Note: the PDK is modified. The flow below ran on ASAP7 with modified .lib files, in which the cells' delays, pin capacitances and power were randomly rescaled. The results are therefore not those of the original ASAP7. The other PDK files (.lef, .gds, wire RC) are unchanged.

## src/rtl/alu_pkg.sv

```systemverilog
// Shared definitions for the MicroUAZ ALU: opcode encodings, flag bit positions
// and a helper that assembles the status vector.
package alu_pkg;

    localparam int ALU_WIDTH = 8;
    localparam int FLAG_W    = 3;

    localparam logic [3:0] OP_ADD   = 4'b0000;
    localparam logic [3:0] OP_SUB   = 4'b0001;
    localparam logic [3:0] OP_AND   = 4'b0010;
    localparam logic [3:0] OP_OR    = 4'b0011;
    localparam logic [3:0] OP_XOR   = 4'b0100;
    localparam logic [3:0] OP_NOT   = 4'b0101;
    localparam logic [3:0] OP_SHL   = 4'b0110;
    localparam logic [3:0] OP_SHR   = 4'b0111;
    localparam logic [3:0] OP_ROL   = 4'b1000;
    localparam logic [3:0] OP_ROR   = 4'b1001;
    localparam logic [3:0] OP_INC   = 4'b1010;
    localparam logic [3:0] OP_DEC   = 4'b1011;
    localparam logic [3:0] OP_NEG   = 4'b1100;
    localparam logic [3:0] OP_PASSA = 4'b1101;
    localparam logic [3:0] OP_PASSB = 4'b1110;
    localparam logic [3:0] OP_CMP   = 4'b1111;

    localparam int FLAG_N = 2;
    localparam int FLAG_Z = 1;
    localparam int FLAG_C = 0;

    typedef logic [FLAG_W-1:0] flags_t;

    function automatic flags_t pack_flags(input logic n, input logic z, input logic c);
        flags_t f;
        f         = '0;
        f[FLAG_N] = n;
        f[FLAG_Z] = z;
        f[FLAG_C] = c;
        return f;
    endfunction

endpackage

```

## src/rtl/alu_comb.sv

```systemverilog
// Combinational core of the ALU: next result, next flags, and whether R0 should
// take the new result (everything except CMP).
module alu_comb
    import alu_pkg::*;
#(
    parameter int WIDTH = ALU_WIDTH
) (
    input  logic [WIDTH-1:0] a,
    input  logic [WIDTH-1:0] b,
    input  logic [3:0]       sel,
    output logic [WIDTH-1:0] result,
    output flags_t           flags,
    output logic             update_r0
);

    logic [WIDTH:0]   wide;
    logic [WIDTH-1:0] res;
    logic             carry;

    // NOTE: every output of this block gets a default before the case so no
    // path leaves a signal unassigned; that is what keeps latches out.
    always_comb begin
        wide      = '0;
        res       = '0;
        carry     = 1'b0;
        update_r0 = 1'b1;
        case (sel)
            OP_ADD: begin
                wide  = {1'b0, a} + {1'b0, b};
                res   = wide[WIDTH-1:0];
                carry = wide[WIDTH];
            end
            // The extra top bit of an unsigned subtraction is exactly the borrow.
            OP_SUB, OP_CMP: begin
                wide      = {1'b0, a} - {1'b0, b};
                res       = wide[WIDTH-1:0];
                carry     = wide[WIDTH];
                update_r0 = (sel != OP_CMP);
            end
            OP_AND:   res = a & b;
            OP_OR:    res = a | b;
            OP_XOR:   res = a ^ b;
            OP_NOT:   res = ~a;
            OP_SHL: begin
                res   = {a[WIDTH-2:0], 1'b0};
                carry = a[WIDTH-1];
            end
            OP_SHR: begin
                res   = {1'b0, a[WIDTH-1:1]};
                carry = a[0];
            end
            OP_ROL: begin
                res   = {a[WIDTH-2:0], a[WIDTH-1]};
                carry = a[WIDTH-1];
            end
            OP_ROR: begin
                res   = {a[0], a[WIDTH-1:1]};
                carry = a[0];
            end
            OP_INC: begin
                wide  = {1'b0, a} + (WIDTH+1)'(1);
                res   = wide[WIDTH-1:0];
                carry = wide[WIDTH];
            end
            OP_DEC: begin
                wide  = {1'b0, a} - (WIDTH+1)'(1);
                res   = wide[WIDTH-1:0];
                carry = wide[WIDTH];
            end
            OP_NEG: begin
                res   = '0 - a;
                carry = |a;
            end
            OP_PASSA: res = a;
            OP_PASSB: res = b;
            default: begin
                res   = '0;
                carry = 1'b0;
            end
        endcase
    end

    assign result = res;
    assign flags  = pack_flags(res[WIDTH-1], (res == '0), carry);

endmodule

```

## src/rtl/alu.sv

```systemverilog
// Registered 8-bit ALU: result and flags captured on every rising clk edge,
// cleared asynchronously by rst_n.
module alu
    import alu_pkg::*;
#(
    parameter int WIDTH = ALU_WIDTH
) (
    input  logic             clk,
    input  logic             rst_n,
    input  logic [WIDTH-1:0] RY,
    input  logic [WIDTH-1:0] RX,
    input  logic [3:0]       Sel_ALU,
    output logic [WIDTH-1:0] R0,
    output logic [2:0]       Flags
);

    logic [WIDTH-1:0] comb_result;
    flags_t           comb_flags;
    logic             comb_update;

    logic [WIDTH-1:0] r0_d, r0_q;
    flags_t           flags_d, flags_q;

    alu_comb #(
        .WIDTH (WIDTH)
    ) u_comb (
        .a         (RY),
        .b         (RX),
        .sel       (Sel_ALU),
        .result    (comb_result),
        .flags     (comb_flags),
        .update_r0 (comb_update)
    );

    // CMP refreshes only the flags; R0 recirculates its held value.
    always_comb begin
        r0_d    = comb_update ? comb_result : r0_q;
        flags_d = comb_flags;
    end

    // NOTE: state registers use non-blocking assignments so every flop samples
    // pre-edge values regardless of block ordering.
    always_ff @(posedge clk or negedge rst_n) begin
        if (!rst_n) begin
            r0_q    <= '0;
            flags_q <= '0;
        end else begin
            r0_q    <= r0_d;
            flags_q <= flags_d;
        end
    end

    assign R0    = r0_q;
    assign Flags = flags_q;

endmodule

```

## config.mk

```make
export PLATFORM = asap7
export DESIGN_NAME = alu
export DESIGN_NICKNAME = d
export VERILOG_FILES = /design/src/rtl/alu_pkg.sv /design/src/rtl/alu_comb.sv /design/src/rtl/alu.sv
export SDC_FILE = /design/constraint.sdc
export NUM_CORES = 1
export LEC_CHECK = 0
export BC_NLDM_LIB_FILES = /design/modified/asap7sc7p5t_AO_RVT_FF_nldm_211120.lib /design/modified/asap7sc7p5t_INVBUF_RVT_FF_nldm_220122.lib /design/modified/asap7sc7p5t_OA_RVT_FF_nldm_211120.lib /design/modified/asap7sc7p5t_SIMPLE_RVT_FF_nldm_211120.lib /design/modified/asap7sc7p5t_SEQ_RVT_FF_nldm_220123.lib
export BUFFER_PORTS_ARGS = -buffer_cell BUFx4_ASAP7_75t_R
export CAP_MARGIN = 5
export CORE_ASPECT_RATIO = 1.1
export CORE_MARGIN = 2
export CORE_UTILIZATION = 59
export CORNER = BC
export CTS_CLUSTER_DIAMETER = 10
export DETAILED_ROUTE_END_ITERATION = 8
export PLACE_DENSITY = 0.82
export SKIP_LAST_GASP = 1
export SLEW_MARGIN = 40
export SYNTH_ARGS = -nofsm -noshare
export SYNTH_HDL_FRONTEND = slang
export SYNTH_SLANG_ARGS = --single-unit
```

## constraint.sdc

```tcl
# times in ps, capacitances in fF
create_clock -name clk -period 1080 [get_ports clk]
set_input_delay 216 -clock clk [delete_from_list [all_inputs] [get_ports clk]]
set_output_delay 216 -clock clk [all_outputs]
set_load 2 [all_outputs]
```

## asap7_excerpts/config.mk

```make
# From asap7/config.mk (excerpt)
# A value set with ?= is a default, which the design's own settings replace.
export DONT_USE_CELLS          = *x1p*_ASAP7* *xp*_ASAP7*
export DONT_USE_CELLS          += SDF* ICG*
export IO_PLACER_H             ?= M4
export IO_PLACER_V             ?= M5
export PLACE_DENSITY ?= 0.60
export MIN_ROUTING_LAYER       ?= M2
export MIN_CLK_ROUTING_LAYER   ?= M4
export MAX_ROUTING_LAYER       ?= M7
```

## asap7_excerpts/tech.lef

```lef
# From asap7/lef/asap7_tech_1x_201209.lef (excerpt)
LAYER M2
  TYPE ROUTING ;
  DIRECTION HORIZONTAL ;
  WIDTH 0.018 ;
  PITCH 0.045 0.036 ;
END M2
LAYER M3
  TYPE ROUTING ;
  DIRECTION VERTICAL ;
  PITCH 0.036 ;
  WIDTH 0.018 ;
END M3
LAYER M4
  TYPE ROUTING ;
  DIRECTION HORIZONTAL ;
  PITCH 0.048 ;
  WIDTH 0.024 ;
END M4
LAYER M5
  TYPE ROUTING ;
  DIRECTION VERTICAL ;
  PITCH 0.048 ;
  WIDTH 0.024 ;
END M5
LAYER M6
  TYPE ROUTING ;
  DIRECTION HORIZONTAL ;
  PITCH 0.064 ;
  WIDTH 0.032 ;
END M6
LAYER M7
  TYPE ROUTING ;
  DIRECTION VERTICAL ;
  PITCH 0.064 ;
  WIDTH 0.032 ;
  TYPE ROUTING ;
  DIRECTION VERTICAL ;
END M7
# From asap7/lef/asap7sc7p5t_28_R_1x_220121a.lef (excerpt)
SITE asap7sc7p5t
  CLASS CORE ;
  SIZE 0.054 BY 0.270 ;
END asap7sc7p5t
```

## asap7_excerpts/setRC.tcl

```tcl
# From asap7/setRC.tcl (excerpt)
# kohm/um and fF/um, for estimates until the routed wires are extracted.
set_layer_rc -layer M2 -resistance 4.62311E-02 -capacitance 1.84542E-01
set_layer_rc -layer M3 -resistance 3.63251E-02 -capacitance 1.53955E-01
set_layer_rc -layer M4 -resistance 2.03083E-02 -capacitance 1.89434E-01
set_layer_rc -layer M5 -resistance 1.93005E-02 -capacitance 1.71593E-01
set_layer_rc -layer M6 -resistance 1.18619E-02 -capacitance 1.76146E-01
set_layer_rc -layer M7 -resistance 1.25311E-02 -capacitance 1.47030E-01
set_wire_rc -signal -resistance 3.23151E-02 -capacitance 1.73323E-01
set_wire_rc -clock -resistance 5.13971E-02 -capacitance 1.44549E-01
```

## asap7_excerpts/modified/cells.lib

```liberty
/* modified .lib: these are not the original PDK's values */
/* Excerpt of the modified library that the flow read. It holds, for a selection of cell families,
   the type with the most total area after synthesis (run 1). It also covers part of the worst setup
   path after layout (run 1). Delay tables are given for some arcs of that path, cut to the rows and
   columns near its slews and loads. Where several tables fit an arc's edges, the slowest sets its
   delay; tables that set no delay on this path are left out. Further tables are examples, with
   their first few index points only. All files have the units and conditions of the first.
   Everything else is left out. */
/* /design/modified/asap7sc7p5t_AO_RVT_FF_nldm_211120.lib (modified) */
library (asap7sc7p5t_AO_RVT_FF_nldm_211120) {
  delay_model : table_lookup;
  capacitive_load_unit (1,ff);
  leakage_power_unit : "1pW";
  time_unit : "1ps";
  voltage_unit : "1V";
  nom_voltage : 0.77;
  lu_table_template (delay_template_7x7_x1) {
    variable_1 : input_net_transition;
    variable_2 : total_output_net_capacitance;
  }
  cell (AO221x1_ASAP7_75t_R) {
    area : 0.1458;
    leakage_power () {
      value : 121.109;
    }
    pin (Y) {
      direction : output;
      function : "(A1 * A2) + (B1 * B2) + (C)";
      timing () {
        related_pin : "B2";
        timing_sense : positive_unate;
        timing_type : combinational;
        when : "(A1 * !A2 * B1 * !C)";
        cell_rise (delay_template_7x7_x1) {
          index_1 ("5, 10, 20");
          index_2 ("0.72, 1.44");
          values ( \
            "22.3162, 25.7802", \
            "23.4858, 26.9422", \
            "25.8206, 29.2567" \
          );
        }
      }
    }
    pin (A1) {
      direction : input;
      capacitance : 0.608302;
    }
    pin (A2) {
      direction : input;
      capacitance : 0.568646;
    }
    pin (B1) {
      direction : input;
      capacitance : 0.661705;
    }
    pin (B2) {
      direction : input;
      capacitance : 0.6236;
    }
    pin (C) {
      direction : input;
      capacitance : 0.619918;
    }
  }
}
/* /design/modified/asap7sc7p5t_INVBUF_RVT_FF_nldm_220122.lib (modified) */
library (asap7sc7p5t_INVBUF_RVT_FF_nldm_211120) {
  lu_table_template (delay_template_7x7_x1) {
    variable_1 : input_net_transition;
    variable_2 : total_output_net_capacitance;
  }
  cell (BUFx4_ASAP7_75t_R) {
    area : 0.10206;
    pin (Y) {
      direction : output;
      function : "A";
      timing () {
        related_pin : "A";
        timing_sense : positive_unate;
        timing_type : combinational;
        cell_rise (delay_template_7x7_x1) {
          index_1 ("5, 10, 20");
          index_2 ("5.76, 11.52, 23.04, 46.08");
          values ( \
            "30.9137, 37.6608, 49.8285, 73.1716", \
            "33.3362, 40.1442, 52.2825, 75.6033", \
            "37.8817, 44.6095, 56.7742, 80.1315" \
          );
        }
      }
    }
    pin (A) {
      direction : input;
      capacitance : 0.704179;
    }
  }
  cell (BUFx6f_ASAP7_75t_R) {
    area : 0.1458;
    leakage_power () {
      value : 553.172;
    }
    pin (Y) {
      direction : output;
      function : "A";
    }
    pin (A) {
      direction : input;
      capacitance : 1.61312;
    }
  }
  cell (INVx1_ASAP7_75t_R) {
    area : 0.04374;
    leakage_power () {
      value : 35.5517;
    }
    pin (Y) {
      direction : output;
      function : "!A";
      timing () {
        related_pin : "A";
        timing_sense : negative_unate;
        timing_type : combinational;
        cell_fall (delay_template_7x7_x1) {
          index_1 ("20, 40, 80, 160");
          index_2 ("0.72, 1.44, 2.88");
          values ( \
            "11.683, 15.9515, 22.5435", \
            "14.6811, 20.4362, 29.3501", \
            "18.2216, 25.9443, 37.713", \
            "22.0488, 32.3497, 48.1408" \
          );
        }
      }
    }
    pin (A) {
      direction : input;
      capacitance : 0.60167;
    }
  }
}
/* /design/modified/asap7sc7p5t_OA_RVT_FF_nldm_211120.lib (modified) */
library (asap7sc7p5t_OA_RVT_FF_nldm_211120) {
  lu_table_template (delay_template_7x7_x1) {
    variable_1 : input_net_transition;
    variable_2 : total_output_net_capacitance;
  }
  cell (OA21x2_ASAP7_75t_R) {
    area : 0.10206;
    leakage_power () {
      value : 216.659;
    }
    pin (Y) {
      direction : output;
      function : "(A1 * B) + (A2 * B)";
      timing () {
        related_pin : "A1";
        timing_sense : positive_unate;
        timing_type : combinational;
        cell_rise (delay_template_7x7_x1) {
          index_1 ("5, 10, 20");
          index_2 ("1.44, 2.88, 5.76");
          values ( \
            "17.8315, 20.7166, 25.6586", \
            "19.4977, 22.3835, 27.3216", \
            "22.6922, 25.5483, 30.4763" \
          );
        }
      }
    }
    pin (A1) {
      direction : input;
      capacitance : 0.680193;
    }
    pin (A2) {
      direction : input;
      capacitance : 0.713339;
    }
    pin (B) {
      direction : input;
      capacitance : 0.699953;
    }
  }
}
/* /design/modified/asap7sc7p5t_SIMPLE_RVT_FF_nldm_211120.lib (modified) */
library (asap7sc7p5t_SIMPLE_RVT_FF_nldm_250407) {
  lu_table_template (delay_template_7x7) {
    variable_1 : input_net_transition;
    variable_2 : total_output_net_capacitance;
  }
  power_lut_template (power_template_7x7) {
    variable_1 : input_transition_time;
    variable_2 : total_output_net_capacitance;
  }
  cell (AND2x2_ASAP7_75t_R) {
    area : 0.08748;
    cell_leakage_power : 98.7007;
    leakage_power () {
      value : 98.7007;
    }
    pin (Y) {
      direction : output;
      function : "(A * B)";
      timing () {
        related_pin : "A";
        timing_sense : positive_unate;
        timing_type : combinational;
        cell_fall (delay_template_7x7) {
          index_1 ("10, 20, 40, 80");
          index_2 ("1.44, 2.88");
          values ( \
            "14.511, 16.4966", \
            "17.4378, 19.4243", \
            "22.0718, 24.146", \
            "28.6352, 30.8825" \
          );
        }
      }
      internal_power () {
        related_pin : "B";
        rise_power (power_template_7x7) {
          index_1 ("5, 10");
          index_2 ("1.44, 2.88, 5.76");
          values ( \
            "0.871986, 0.901105, 0.929132", \
            "0.8588, 0.884253, 0.915116" \
          );
        }
      }
    }
    pin (A) {
      direction : input;
      capacitance : 0.475043;
    }
    pin (B) {
      direction : input;
      capacitance : 0.484689;
    }
  }
  cell (FAx1_ASAP7_75t_R) {
    area : 0.20412;
    pin (CON) {
      direction : output;
      function : "(!A * !B) + (!A * !CI) + (!B * !CI)";
      timing () {
        related_pin : "CI";
        timing_sense : negative_unate;
        timing_type : combinational;
        when : "(!A * B)";
        cell_rise (delay_template_7x7) {
          index_1 ("5, 10, 20, 40, 80");
          index_2 ("1.44, 2.88, 5.76");
          values ( \
            "18.2248, 26.1746, 41.8566", \
            "19.7479, 27.7548, 43.4867", \
            "22.9653, 30.9805, 46.7698", \
            "29.156, 37.6479, 53.4446", \
            "37.8549, 48.8457, 66.9798" \
          );
        }
      }
    }
    pin (SN) {
      direction : output;
      function : "(A * B * !CI) + (A * !B * CI) + (!A * B * CI) + (!A * !B * !CI)";
    }
    pin (A) {
      direction : input;
      capacitance : 1.69592;
    }
    pin (B) {
      direction : input;
      capacitance : 1.86084;
    }
    pin (CI) {
      direction : input;
      capacitance : 1.37057;
    }
  }
  cell (MAJx2_ASAP7_75t_R) {
    area : 0.13122;
    cell_leakage_power : 139.002;
    leakage_power () {
      value : 139.002;
    }
    pin (Y) {
      direction : output;
      function : "(A * B) + (A * C) + (B * C)";
    }
    pin (A) {
      direction : input;
      capacitance : 0.547874;
    }
    pin (B) {
      direction : input;
      capacitance : 1.03808;
    }
    pin (C) {
      direction : input;
      capacitance : 0.89396;
    }
  }
  cell (NAND2x1_ASAP7_75t_R) {
    area : 0.08748;
    cell_leakage_power : 156.999;
    leakage_power () {
      value : 156.999;
    }
    pin (Y) {
      direction : output;
      function : "(!A) + (!B)";
      timing () {
        related_pin : "A";
        timing_sense : negative_unate;
        timing_type : combinational;
        cell_rise (delay_template_7x7) {
          index_1 ("5, 10, 20");
          index_2 ("0.72, 1.44");
          values ( \
            "8.22024, 10.3426", \
            "9.95762, 12.0927", \
            "13.032, 15.5724" \
          );
        }
      }
    }
    pin (A) {
      direction : input;
      capacitance : 1.31636;
    }
    pin (B) {
      direction : input;
      capacitance : 1.31827;
    }
  }
  cell (NOR2x1_ASAP7_75t_R) {
    area : 0.08748;
    cell_leakage_power : 50.4602;
    leakage_power () {
      value : 50.4602;
    }
    pin (Y) {
      direction : output;
      function : "(!A * !B)";
      timing () {
        related_pin : "A";
        timing_sense : negative_unate;
        timing_type : combinational;
        cell_rise (delay_template_7x7) {
          index_1 ("5, 10, 20");
          index_2 ("0.72, 1.44");
          values ( \
            "9.12969, 11.6715", \
            "10.7696, 13.3926", \
            "12.8823, 16.0096" \
          );
        }
      }
    }
    pin (A) {
      direction : input;
      capacitance : 1.32912;
    }
    pin (B) {
      direction : input;
      capacitance : 1.34711;
    }
  }
  cell (OR2x2_ASAP7_75t_R) {
    area : 0.08748;
    cell_leakage_power : 226.414;
    leakage_power () {
      value : 226.414;
    }
    pin (Y) {
      direction : output;
      function : "(A) + (B)";
      timing () {
        related_pin : "A";
        timing_sense : positive_unate;
        timing_type : combinational;
        cell_rise (delay_template_7x7) {
          index_1 ("5, 10");
          index_2 ("1.44, 2.88, 5.76");
          values ( \
            "13.4267, 15.6407, 19.5436", \
            "14.8937, 17.102, 21.0122" \
          );
        }
      }
    }
    pin (A) {
      direction : input;
      capacitance : 0.505225;
    }
    pin (B) {
      direction : input;
      capacitance : 0.503397;
    }
  }
  cell (TIEHIx1_ASAP7_75t_R) {
    area : 0.04374;
    cell_leakage_power : 1.72104;
    leakage_power () {
      value : 1.72104;
    }
    pin (H) {
      direction : output;
      function : "1";
    }
  }
  cell (XNOR2x2_ASAP7_75t_R) {
    area : 0.16038;
    cell_leakage_power : 245.44;
    leakage_power () {
      value : 245.44;
    }
    pin (Y) {
      direction : output;
      function : "(A * B) + (!A * !B)";
      timing () {
        related_pin : "B";
        timing_sense : non_unate;
        timing_type : combinational;
        cell_rise (delay_template_7x7) {
          index_1 ("10, 20, 40");
          index_2 ("1.44, 2.88");
          values ( \
            "24.7927, 27.3761", \
            "27.7958, 30.3776", \
            "31.9018, 34.4861" \
          );
        }
      }
      internal_power () {
        related_pin : "B";
        rise_power (power_template_7x7) {
          index_1 ("5, 10, 20");
          index_2 ("1.44, 2.88");
          values ( \
            "1.28126, 1.30148", \
            "1.26902, 1.28803", \
            "1.2616, 1.28099" \
          );
        }
      }
    }
    pin (A) {
      direction : input;
      capacitance : 1.03895;
    }
    pin (B) {
      direction : input;
      capacitance : 0.973766;
    }
  }
}
/* /design/modified/asap7sc7p5t_SEQ_RVT_FF_nldm_220123.lib (modified) */
library (asap7sc7p5t_SEQ_RVT_FF_nldm_220123) {
  lu_table_template (delay_template_7x7) {
    variable_1 : input_net_transition;
    variable_2 : total_output_net_capacitance;
  }
  power_lut_template (passive_power_template_7x1) {
    variable_1 : input_transition_time;
  }
  cell (DFFASRHQNx1_ASAP7_75t_R) {
    area : 0.37908;
    leakage_power () {
      value : 301.26;
    }
    pin (QN) {
      direction : output;
      function : "IQN";
      timing () {
        related_pin : "CLK";
        timing_sense : non_unate;
        timing_type : rising_edge;
        cell_rise (delay_template_7x7) {
          index_1 ("5, 10");
          index_2 ("0.72, 1.44, 2.88");
          values ( \
            "38.4217, 42.0948, 48.1576", \
            "39.9974, 43.681, 49.7467" \
          );
        }
      }
    }
    pin (CLK) {
      direction : input;
      capacitance : 0.533341;
      internal_power () {
        when : "(!D * !RESETN * !SETN * !QN)";
        rise_power (passive_power_template_7x1) {
          index_1 ("5, 10, 20");
          values ( \
            "0.62217, 0.613168, 0.604448" \
          );
        }
      }
    }
    pin (D) {
      direction : input;
      capacitance : 0.660835;
    }
    pin (RESETN) {
      direction : input;
      capacitance : 0.851084;
    }
    pin (SETN) {
      direction : input;
      capacitance : 1.23433;
    }
    ff (IQN,IQNN) {
      clear : "!SETN";
      clocked_on : "CLK";
      next_state : "!D";
      preset : "!RESETN";
    }
  }
}
```

The following results are with the modified .lib, not the original.
Yosys cells after proc, flatten, opt, wreduce, memory -nomap -nowiden. Cells that the tools add are included. W data, S select, Z words.

Bits in registers: 11. Logic and storage cells: 36.

Add/sub/neg operators: 5. Eq/ne operators: 16. Multiplexer cells: 3. Bitwise logic cells: 4. Reduce and logical (&&, ||, !) cells: 6.

Operators by type and width (number): $pmux W8 S15 (1); $eq A4 B4 Y1 const B (8); $eq A4 B3 Y1 const B (4); $add A8 B1 Y9 const B (1); $add A8 B8 Y9 (1); $sub A8 B1 Y9 const B (1); $sub A8 B8 Y9 (1); $and A8 B8 Y8 (1); $eq A4 B2 Y1 const B (2); $logic_not A8 Y1 (1); $not A8 Y8 (1); $or A8 B8 Y8 (1); $reduce_or A8 Y1 (1); $sub A1 B8 Y8 const A (1); $xor A8 B8 Y8 (1); $pmux W1 S7 (1); $reduce_or A2 Y1 (3); $eq A4 B1 Y1 const B (1); $logic_not A4 Y1 (1); $ne A4 B4 Y1 const B (1); $mux W1 (1).

Logic depth before layout (Yosys ltp). Gate-level depths: netlist (run 1).

Depth in word-level cells: 4. Gate-level depth with buffers: 15. Gate-level depth less buffers: 13.

Cells and area by module. From an unflattened synthesis (run 1), not the netlist that was laid out.

Cell total of the unflattened synthesis: 335. Area, all modules: 38.010 um2.

By module, submodules not included: alu_comb (instances 1, cells each 293, area an instance 31.362 um2); alu (instances 1, cells each 42, area an instance 6.648 um2).

Worst setup path before layout (run 1). Ideal clock, no wire load.

Path kind: input-to-reg. From: in RY[0]. To: reg r0_q[7], in the netlist R0[7]. Setup time: 15.6 ps. Arrival: 552.7 ps. Data required time: 1064.4 ps. Slack: 511.7 ps. Stages on the path: 15. Buffers on the path: 2. Path through: BUFx6f -> BUFx2 -> INVx1 -> AND2x2 -> FAx1 -> INVx1 -> FAx1 -> INVx1 -> MAJx2 -> MAJx2 -> MAJx2 -> MAJx2 -> XNOR2x2 -> AO221x1 -> AO211x2.

Word-level cells in the longest chain between the ends: 2.

Ends and longest elaborated chain: start, declared (line alu.sv:10) `input logic [WIDTH-1:0] RY,`; $sub A1 B8 Y8 (tied with other cells) (line alu_comb.sv:71) `res = '0 - a;`; $pmux W8 S15 * (line alu_comb.sv:27) `case (sel)`; end signal, assigned (line alu.sv:48) `r0_q <= r0_d;`; end, declared (line alu.sv:21) `logic [WIDTH-1:0] r0_d, r0_q;`.

Mark *: on every way between the ends. The rest lies on a longest branch, timed or not. A chain may end at the register's enable or synchronous reset.

Final worst setup path (run 1). Same ends and word-level chain as after synthesis.

Use of the excerpt's cells after synthesis (run 1).
Instances and area: DFFASRHQNx1 (number 11, area of all instances 4.170 um2); XNOR2x2 (number 18, area of all instances 2.887 um2); AND2x2 (number 22, area of all instances 1.925 um2); AO221x1 (number 12, area of all instances 1.750 um2); OA21x2 (number 17, area of all instances 1.735 um2); MAJx2 (number 13, area of all instances 1.706 um2); INVx1 (number 32, area of all instances 1.400 um2); NAND2x1 (number 15, area of all instances 1.312 um2); BUFx6f (number 8, area of all instances 1.166 um2); NOR2x1 (number 11, area of all instances 0.962 um2); FAx1 (number 4, area of all instances 0.816 um2); OR2x2 (number 9, area of all instances 0.787 um2); TIEHIx1 (number 1, area of all instances 0.044 um2); types not in the excerpt (32) (number 148, area of all instances 16.811 um2); total (number 321, area of all instances 37.471 um2).

Slew, load and delay along the final worst setup path (run 1). Loads are pin plus wire capacitance. Wire resistance can move a delay away from a plain table lookup.

Path kind: input-to-reg. Arrival at the input port: 216.0 ps.

Arc by arc: BUFx4 (pins A->Y, edge in and out rise->rise, input wire delay 0.1 ps, input transition 0.2 ps, output load 14.46 fF, arc delay 37.4 ps, output arrival 253.4 ps); INVx1 (pins A->Y, edge in and out rise->fall, input wire delay 2.5 ps, input transition 42.8 ps, output load 1.16 fF, arc delay 18.5 ps, output arrival 274.4 ps); AND2x2 (pins A->Y, edge in and out fall->fall, input wire delay 0.1 ps, input transition 23.3 ps, output load 1.43 fF, arc delay 18.2 ps, output arrival 292.7 ps); FAx1 (pins CI->CON, edge in and out fall->rise, input wire delay 0.1 ps, input transition 6.6 ps, output load 1.61 fF, arc delay 19.6 ps, output arrival 312.4 ps); INVx1 (pins A->Y, edge in and out rise->fall, input wire delay 0.1 ps, input transition 38.0 ps, output load 1.48 fF, arc delay 20.2 ps, output arrival 332.6 ps); FAx1 (pins CI->CON, edge in and out fall->rise, input wire delay 0.1 ps, input transition 25.1 ps, output load 3.00 fF, arc delay 33.3 ps, output arrival 366.0 ps); INVx1 (pins A->Y, edge in and out rise->fall, input wire delay 0.2 ps, input transition 53.7 ps, output load 0.96 fF, arc delay 18.0 ps, output arrival 384.2 ps); MAJx2 (pins C->Y, edge in and out fall->fall, input wire delay 0.0 ps, input transition 23.5 ps, output load 0.95 fF, arc delay 24.2 ps, output arrival 408.5 ps); MAJx2 (pins C->Y, edge in and out fall->fall, input wire delay 0.1 ps, input transition 8.3 ps, output load 2.09 fF, arc delay 22.5 ps, output arrival 431.1 ps); MAJx2 (pins C->Y, edge in and out fall->fall, input wire delay 0.2 ps, input transition 12.1 ps, output load 1.32 fF, arc delay 22.1 ps, output arrival 453.4 ps); MAJx2 (pins C->Y, edge in and out fall->fall, input wire delay 0.1 ps, input transition 9.9 ps, output load 1.97 fF, arc delay 22.8 ps, output arrival 476.4 ps); XNOR2x2 (pins B->Y, edge in and out fall->rise, input wire delay 0.1 ps, input transition 11.8 ps, output load 1.90 fF, arc delay 26.1 ps, output arrival 502.6 ps); AO221x1 (pins B2->Y, edge in and out rise->rise, input wire delay 0.1 ps, input transition 11.8 ps, output load 1.22 fF, arc delay 26.2 ps, output arrival 528.9 ps); AO211x2 (pins A2->Y, edge in and out rise->rise, input wire delay 0.1 ps, input transition 17.4 ps, output load 0.70 fF, arc delay 28.2 ps, output arrival 557.2 ps).

Arrival: 557.3 ps. Data required time: 1114.0 ps. Slack: 556.7 ps.

The following results are with the modified .lib, not the original.
==> results.tsv, run 1 <==
metric	value	unit
WHS	45.1	ps
Initial DRC Count	122	
worst min path class	flop to flop	
Worst Path Arrival	557	ps
Rows	30	
layout cell share with drive strength beyond 1	0.425	
async set or reset register ratio after synthesis	1.00	
crit path cell chain	BUFx4 -> INVx1 -> AND2x2 -> FAx1 -> INVx1 -> FAx1 -> INVx1 -> MAJx2 -> MAJx2 -> MAJx2 -> MAJx2 -> XNOR2x2 -> AO221x1 -> AO211x2	
clock buffer depth	2	
die area	143	um^2
Mapped Cells	321	
WS Path Type	input pin to flop	
wire per inst	2.16	um
Placed Cells	397	
Static Leak	40.6	nW
Core ar.	60.8	um^2
Post-CTS Hold Buffers	0	
# fillers	339	
total track usage	0.0705	
Root Driver	BUFx2	
VDD IR max	0.521	mV
Setup-failing EPs final	0	
Via-to-Cell Ratio	7.98	
Yosys cell types	45	
Placer Congestion	0.532	
Buffers & Inverters on Critical Path	4	
number of H-tree levels	1	
Ant. Diodes	0	
Finished Core Util	0.667	
Flop pwr share	0.268	
Top Ports	33	
Power Internal	0.0781	mW
Top delay family on crit path	adder cells	
Final min period	523	ps
Mapped Area	37.5	um^2
Initial Utilization	0.616	
switch share	0.308	
element type at the critical path end	flop	
Worst path max stage delay	37	ps
area of the multi-input gates	28.9	um^2
routed wire length	867	um
PortBufs	32	
average cell area after synthesis	0.117	um^2
clock-pin slew on the worst setup and hold paths	22	ps
first-pass GRT wire length	1360	um
slew margin rel.	0.733	
Die H	12.4	um
Critical Path RT	1114	ps
Clock Sinks	11	
Max Fanout on Critical Path	18	
fin nets	368	
most used cell along the critical path	MAJx2	
status	completed	
Slew @ Worst Pin	85.6	ps
post-synthesis register bit count	11	
sequential-to-total area share from yosys stat	0.111	
synthesis-to-layout area growth	8.21	%
number of global-route vias before repair	2782	
Final Hold Viols	0	
RSZ-0062 raised after global routing	false	
Max Fclk	1910	MHz
DRC violations left	0	
gr ovfl total	0	
Post-DP HPWL	668	um
Post-DRT Antenna Nets	0	
Clock power frac	0.112	
Slew Limit Fails	0	
die width	11.6	um
largest net degree at the start of global routing	29	
Comb pwr share	0.620	
Worst-Skew Late Latency	48	ps
post_cts resized	0	
total of max-cap violations	0	
post-route clock period utilization	0.485	
Power per Cell Area	2790	mW/mm^2
NetSw	0.0347	mW
critical path's slowest cell	BUFx4	
clock skew	0	ps
Post-CTS Setup Inserts	0	
Post-synth top flop	DFFASRHQNx1	
Synthesis Warnings	1	
via count	3200	
Detailed Routing Iterations Pass 1	4	
CTS tree	done	
Final TNS setup	0	ps
Startpoint Class	input pin	
Inserted Clock Buffers	3	
FF/Latch Area	4.17	um^2
Layout Cells excl Fill	401	
==> state kept, by name, indices dropped and copies added (netlist names) <==
signal  count
Flags       3
R0          8
==> cell usage in the layout, fill, tap and decap left out, types with 12 or more instances in the layout <==
cell type and n:
AND3x1 21, INVx1 33, AO21x1 18, OA21x2 17, XNOR2x2 18, BUFx4 32
AO221x1 12, MAJx2 13, NAND2x1 15, AND2x2 22
==> Yosys cell counts, drive strengths merged, types with 5 or more instances <==
master,count,share of area
AOI21,6,0.019
MAJ,13,0.046
NOR2,13,0.033
XOR2,5,0.021
AND2,24,0.059
AND3,21,0.049
AND4,7,0.019
BUF,26,0.070
INV,36,0.045
NAND2,15,0.035
AO32,9,0.028
DFFASRHQN,11,0.11
OR5,5,0.016
AO221,12,0.047
OA21,17,0.046
XNOR2,19,0.082
AO21,20,0.047
OR4,5,0.014
OR2,9,0.021
OR3,5,0.012
OA211,7,0.022
OAI21,6,0.019
==> final cells by class <==
type                    count  share of cell area
tie cells                  11              0.0119
well taps                  60              0.0431
multi-input cells         247               0.714
clock buffers               3             0.00539
repair buffers             32              0.0805
clock inverters             1             0.00108
inverters                  36              0.0414
flip-flops and latches     11               0.103
==> worst register-to-register path, stage delays in order, from the launching register on <==
cell         delay [ps]
DFFASRHQNx1          43
INVx1                15
AND2x2               15
AO211x2              21
==> final timing paths <==
check                           cells past startpoint  slack, ps   from  endpoint
worst max-delay path                               14        557  RY[0]     R0[7]
worst min-delay path                                1         45  R0[3]     R0[3]
worst max register to register                      3        976  R0[7]     R0[7]
max in group asynchronous                           1        893  rst_n     R0[1]
worst min register to register                      1         45  R0[3]     R0[3]
min in group asynchronous                           1        174  rst_n     R0[5]
==> cell families (layout without fill, tap and decap cells) <==
kind of cell | after synthesis | after routing | share of synthesized area
simple gates | 105 | 105 | 0.261
flops | 11 | 11 | 0.111
xor+xnor | 24 | 24 | 0.103
buf+inv | 62 | 72 | 0.115
compound gates | 101 | 101 | 0.341
other cells | 1 | 11 | 0.00117
fa+ha+maj | 17 | 17 | 0.0673
==> per-layer routing <==
layer  wire [um]  GRT usage  up-vias  part of all wire
M6             0          0        0                 0
M5            19     0.0149        0             0.022
M4           123     0.0175       22              0.14
M1             -          -     1188                 -
M7             0          0        -                 0
M2           286      0.152     1694              0.33
M3           437      0.154      296              0.50
==> stage by stage <==
stage	setup WS (ps)	area (um^2)	power [mW]
after floorplan	512	37.9	0.0877
after global placement	516	40.3	0.100
after detailed placement	510	40.3	0.101
after CTS	559	40.5	0.113
after global routing	549	40.5	0.116
final	557	40.5	0.113
==> power groups by stage <==
stage	combinational (mW)	sequential (mW)	clock, mW
final	0.0700	0.0302	0.0127
after global routing	0.0722	0.0304	0.0133
after CTS	0.0699	0.0302	0.0125
after detailed placement	0.0698	0.0310	0
after global placement	0.0694	0.0310	0
after floorplan	0.0569	0.0309	0
(Power assumes the default switching activity.)
==> run 2, diff against run 1 <==
--- a/config.mk
+++ b/config.mk
@@ -10,11 +10,11 @@
 export CAP_MARGIN = 5
 export CORE_ASPECT_RATIO = 1.1
 export CORE_MARGIN = 2
-export CORE_UTILIZATION = 59
+export CORE_UTILIZATION = 54
 export CORNER = BC
 export CTS_CLUSTER_DIAMETER = 10
 export DETAILED_ROUTE_END_ITERATION = 8
-export PLACE_DENSITY = 0.82
+export PLACE_DENSITY = 0.79
 export SKIP_LAST_GASP = 1
 export SLEW_MARGIN = 40
 export SYNTH_ARGS = -nofsm -noshare
==> constraint.sdc (replaced) <==
# times in ps, capacitances in fF
create_clock -name clk -period 420 [get_ports clk]
set_input_delay 84 -clock clk [delete_from_list [all_inputs] [get_ports clk]]
set_output_delay 84 -clock clk [all_outputs]
set_load 2 [all_outputs]
The following results are with the modified .lib, not the original.
==> run 2 against run 1 <==
  * Combinational power increased to 2.6 times the previous value
  * Core utilization decreased by 4.0 points
  * Sequential power increased to 2.6 times the previous value
  * Via count decreased by 0.13%
  * Sequential cell count unchanged
  * Non-clock buffer count increased by 7
  * Setup slack got worse by 500 ps
  * Worst hold slack got worse by 0.53 ps
  * Wire length increased by 0.92%
  * Clock skew unchanged
  * Critical endpoint unchanged
  * Largest cell class unchanged
  * Highest routed layer unchanged
==> results.tsv, run 2 (same netlist as run 1, synthesis figures left out) <==
metric	value	unit
Post-DP HPWL	682	um
worst flop-to-flop path endpoint	R0[7]	
Hold Path End	R0[3]	
Top Ports	33	
Detailed Routing Iterations Pass 1	6	
Core ar.	66.0	um^2
number of global-route vias before repair	2890	
slew margin rel.	0.728	
Initial DRC Count	108	
layout cell share with drive strength beyond 1	0.440	
CTS tree	done	
Final Hold Viols	0	
fin nets	375	
Via-to-Cell Ratio	7.80	
Max Fclk	2730	MHz
Worst R2R Setup Slack	316	ps
Clock Sinks	11	
Post-DRT Antenna Nets	0	
clock skew	0	ps
Post-CTS Hold Buffers	0	
Hold Path Stages	1	
die width	11.9	um
Slew @ Worst Pin	87.1	ps
Setup-failing EPs final	0	
post_cts resized	0	
via count	3196	
status	completed	
Final Power	0.294	mW
PortBufs	32	
Worst-Skew Late Latency	46	ps
Startpoint Class	input pin	
Power per Cell Area	7100	mW/mm^2
Post-CTS Setup Inserts	0	
first-pass GRT wire length	1380	um
VDD IR max	1.81	mV
Die H	12.7	um
largest net degree at the start of global routing	29	
DRC violations left	0	
Critical Path RT	452	ps
routed wire length	875	um
Worst Path Arrival	397	ps
Inserted Clock Buffers	3	
wire per inst	2.13	um
gr ovfl total	0	
Slew Limit Fails	0	
total of max-cap violations	0	
Static Leak	42.0	nW
Final TNS setup	0	ps
Placer Congestion	0.547	
r2r startpoint	R0[7]	
Root Driver	BUFx2	
Rows	31	
hold_sp	R0[3]	
clock-pin slew on the worst setup and hold paths	21	ps
WS Path Type	input pin to flop	
number of H-tree levels	1	
post-route clock period utilization	0.871	
Initial Utilization	0.568	
total track usage	0.0674	
Reg2Reg Depth	3	
clock buffer depth	2	
RSZ-0062 raised after global routing	false	
Final min period	366	ps
worst min path class	flop to flop	
die area	152	um^2
element type at the critical path end	flop	
Max Fanout on Critical Path	4	
most frequent cells in the layout	32 x INVx1, 32 x BUFx4, 21 x AND2x2, 21 x AND3x1	
Largest register FFs	8	
Ant. Diodes	0	
synthesis-to-layout area growth	10.5	%
-- run 2: worst max-delay path by stage --
stage                     start    end  cells after the start
after floorplan           RY[0]  R0[7]                     15
after global placement    RY[0]  R0[7]                     14
after detailed placement  RY[0]  R0[7]                     14
after CTS                 RY[0]  R0[7]                     14
after global routing      RY[0]  R0[7]                     14
final                     RY[0]  R0[7]                     14
-- run 2: power by group --
part           switching (mW)  leakage [nW]  internal, mW  total, mW
logic                  0.0739          39.6         0.111      0.185
clock network          0.0128         0.294        0.0187     0.0315
registers             0.00273          2.04        0.0749     0.0777
total                  0.0894          42.0         0.205      0.294
-- run 2: layout make-up --
cell class / instances / area [um^2]
clock inverters: 1 / 0.0437
well taps: 62 / 1.81
multi-input cells: 247 / 29.0
tie cells: 11 / 0.481
clock buffers: 3 / 0.219
fillers: 391 / 24.6
repair buffers: 39 / 3.94
flip-flops and latches: 11 / 4.17
inverters: 36 / 1.74
-- run 2: through the flow --
step           hold slack [ps]  utilization  instance area, um^2  std cells  setup slack (ps)
2_1_floorplan             43.2            -                 38.3        331             -1.75
3_3_place_gp              44.5        0.623                 41.1        406              9.91
3_5_place_dp              44.9        0.623                 41.1        406              6.90
4_1_cts                   44.0        0.627                 41.4        410              55.4
5_1_grt                   43.5        0.627                 41.4        410              43.1
6_report                  44.5        0.627                 41.4        410              54.3
-- run 2: per-layer routing --
metal / wire length [um] / global-route usage / up-vias / share of wire
M7: 0 / 0 / - / 0
M1: - / - / 1202 / -
M4: 103 / 0.0124 / 21 / 0.12
M6: 0 / 0 / 0 / 0
M2: 290 / 0.147 / 1741 / 0.33
M5: 24 / 0.0146 / 0 / 0.027
M3: 456 / 0.148 / 232 / 0.52
-- run 2: worst max-delay path, stage by stage --
cell	delay, ps
BUFx4	28
INVx5	9
AND2x4	13
FAx1	21
INVx1	23
FAx1	28
INVx1	18
MAJx2	26
MAJx2	22
MAJx2	21
MAJx2	23
XNOR2x2	26
AO221x1	27
AO211x2	28
==> run 3, diff against run 2 <==
--- a/config.mk
+++ b/config.mk
@@ -8,13 +8,15 @@
 export BC_NLDM_LIB_FILES = /design/modified/asap7sc7p5t_AO_RVT_FF_nldm_211120.lib /design/modified/asap7sc7p5t_INVBUF_RVT_FF_nldm_220122.lib /design/modified/asap7sc7p5t_OA_RVT_FF_nldm_211120.lib /design/modified/asap7sc7p5t_SIMPLE_RVT_FF_nldm_211120.lib /design/modified/asap7sc7p5t_SEQ_RVT_FF_nldm_220123.lib
 export BUFFER_PORTS_ARGS = -buffer_cell BUFx4_ASAP7_75t_R
 export CAP_MARGIN = 5
+export CELL_PAD_IN_SITES_DETAIL_PLACEMENT = 2
+export CELL_PAD_IN_SITES_GLOBAL_PLACEMENT = 2
 export CORE_ASPECT_RATIO = 1.1
 export CORE_MARGIN = 2
-export CORE_UTILIZATION = 54
+export CORE_UTILIZATION = 35
 export CORNER = BC
 export CTS_CLUSTER_DIAMETER = 10
 export DETAILED_ROUTE_END_ITERATION = 8
-export PLACE_DENSITY = 0.79
+export PLACE_DENSITY_LB_ADDON = 0.1
 export SKIP_LAST_GASP = 1
 export SLEW_MARGIN = 40
 export SYNTH_ARGS = -nofsm -noshare
The following results are with the modified .lib, not the original.
==> run 3 against run 2 <==
  * Clock power grew 3%
  * Combinational power is essentially flat
  * Sequential share of layout area shrank 0.14 points
  * Register-to-register slack is essentially flat
  * Die area grew 35%
  * Setup slack is essentially flat
  * Critical path depth is the same
==> results.tsv, run 3 (same netlist as run 1, synthesis figures left out) <==
metric	value	unit
status	completed	
Worst path max stage delay	29	ps
Layout Cells excl Fill	428	
Max Fclk	2730	MHz
fin nets	377	
worst flop-to-flop path endpoint	R0[7]	
RSZ-0062 raised after global routing	false	
Initial DRC Count	73	
WHS	42.2	ps
Reg2Reg Depth	3	
min setup slack post-route	54.3	ps
Slew Limit Fails	0	
WS Path Type	input pin to flop	
Inserted Clock Buffers	3	
r2r startpoint	R0[7]	
Via-to-Cell Ratio	7.27	
# fillers	683	
Die H	14.9	um
slew margin rel.	0.729	
Final min period	366	ps
number of global-route vias before repair	3090	
Setup-failing EPs final	0	
dpl ws	4.00	ps
Critical Path RT	454	ps
worst min path class	input pin to async pin	
largest net degree at the start of global routing	29	
Post-DRT Antenna Nets	0	
Max Fanout on Critical Path	4	
element type at the critical path end	flop	
layout cell share with drive strength beyond 1	0.443	
Clock Sinks	11	
Placer Congestion	0.570	
via count	3110	
Root Driver	BUFx2	
routed wire length	1060	um
Slew @ Worst Pin	86.6	ps
number of H-tree levels	1	
Placed Cells	424	
first-pass GRT wire length	1660	um
gr ovfl total	0	
VDD IR max	2.70	mV
Top Ports	33	
post_cts resized	0	
die width	13.9	um
Static Leak	42.1	nW
worst setup path start	RY[0]	
Largest register FFs	8	
Startpoint Class	input pin	
Worst R2R Setup Slack	315	ps
Post-DP HPWL	846	um
Finished Core Util	0.408	
CTS tree	done	
clock skew	0	ps
Detailed Routing Iterations Pass 1	4	
most frequent cells in the layout	32 x INVx1, 32 x BUFx4, 21 x AND2x2, 21 x AND3x1	
total of max-cap violations	0	
Core ar.	103	um^2
Initial Utilization	0.364	
Power per Cell Area	7070	mW/mm^2
Worst-Skew Late Latency	47	ps
crit path cell chain	BUFx4 -> INVx5 -> AND2x4 -> FAx1 -> INVx1 -> FAx1 -> INVx1 -> MAJx2 -> MAJx2 -> MAJx2 -> MAJx2 -> XNOR2x2 -> AO221x1 -> AO211x2	
total track usage	0.0609	
Ant. Diodes	0	
Final Hold Viols	0	
critical path's slowest cell	FAx1	
Rows	39	
clock buffer depth	2	
die area	206	um^2
post-route clock period utilization	0.871	
synthesis-to-layout area growth	12.0	%
wire per inst	2.48	um
clock-pin slew on the worst setup and hold paths	23	ps
Post-CTS Setup Inserts	0	
DRC violations left	0	
PortBufs	32	
Post-CTS Hold Buffers	0	
most used cell along the critical path	MAJx2	
Worst Path Arrival	399	ps
[run 3: per-stage QoR]
step                setup TNS, ps  cell area (um^2)  total power [mW]
global route                    0              42.0             0.306
global placement                0              41.7             0.267
CTS                             0              42.0             0.299
finish                          0              42.0             0.297
floorplan                   -1.75              38.3             0.228
detailed placement              0              41.7             0.268
[run 3: worst max-delay path: cells and delay by family]
kind                     cells  cell delay, ps
adder cells (fa/ha/maj)      6             142
buffers and inverters        4              77
XOR/XNOR                     1              26
AND/OR/NAND/NOR              1              13
AO/OA/AOI/OAI                2              55
[run 3: final cells by class]
class / count / area (um^2) / area share
clock buffer: 3 / 0.219 / 0.00521
tap: 78 / 2.27 / 0.0542
sequential: 11 / 4.17 / 0.0993
multi-input combinational: 247 / 29.0 / 0.691
clock inverter: 1 / 0.0437 / 0.00104
tie: 11 / 0.481 / 0.0115
timing repair buffer: 41 / 4.05 / 0.0966
inverter: 36 / 1.74 / 0.0413
[run 3: layer usage]
layer  GRT usage  routed length [um]
M2         0.141                 444
M3         0.127                 532
M4        0.0137                  65
M5        0.0115                  19
M6             0                   0
M7             0                   0
[run 3: how the worst max path moves through the flow]
stage,end,slack [ps],cells after the start
after floorplan,R0[7],-2,15
after global placement,Flags[1],5,13
after detailed placement,Flags[1],4,13
after CTS,Flags[1],54,13
after global routing,R0[7],44,14
final,R0[7],54,14
[run 3: report_power, final]
| part | switching (mW) | internal [mW] | total [mW] |
|---|---|---|---|
| logic | 0.0750 | 0.112 | 0.187 |
| registers | 0.00279 | 0.0749 | 0.0777 |
| clock network | 0.0137 | 0.0187 | 0.0324 |
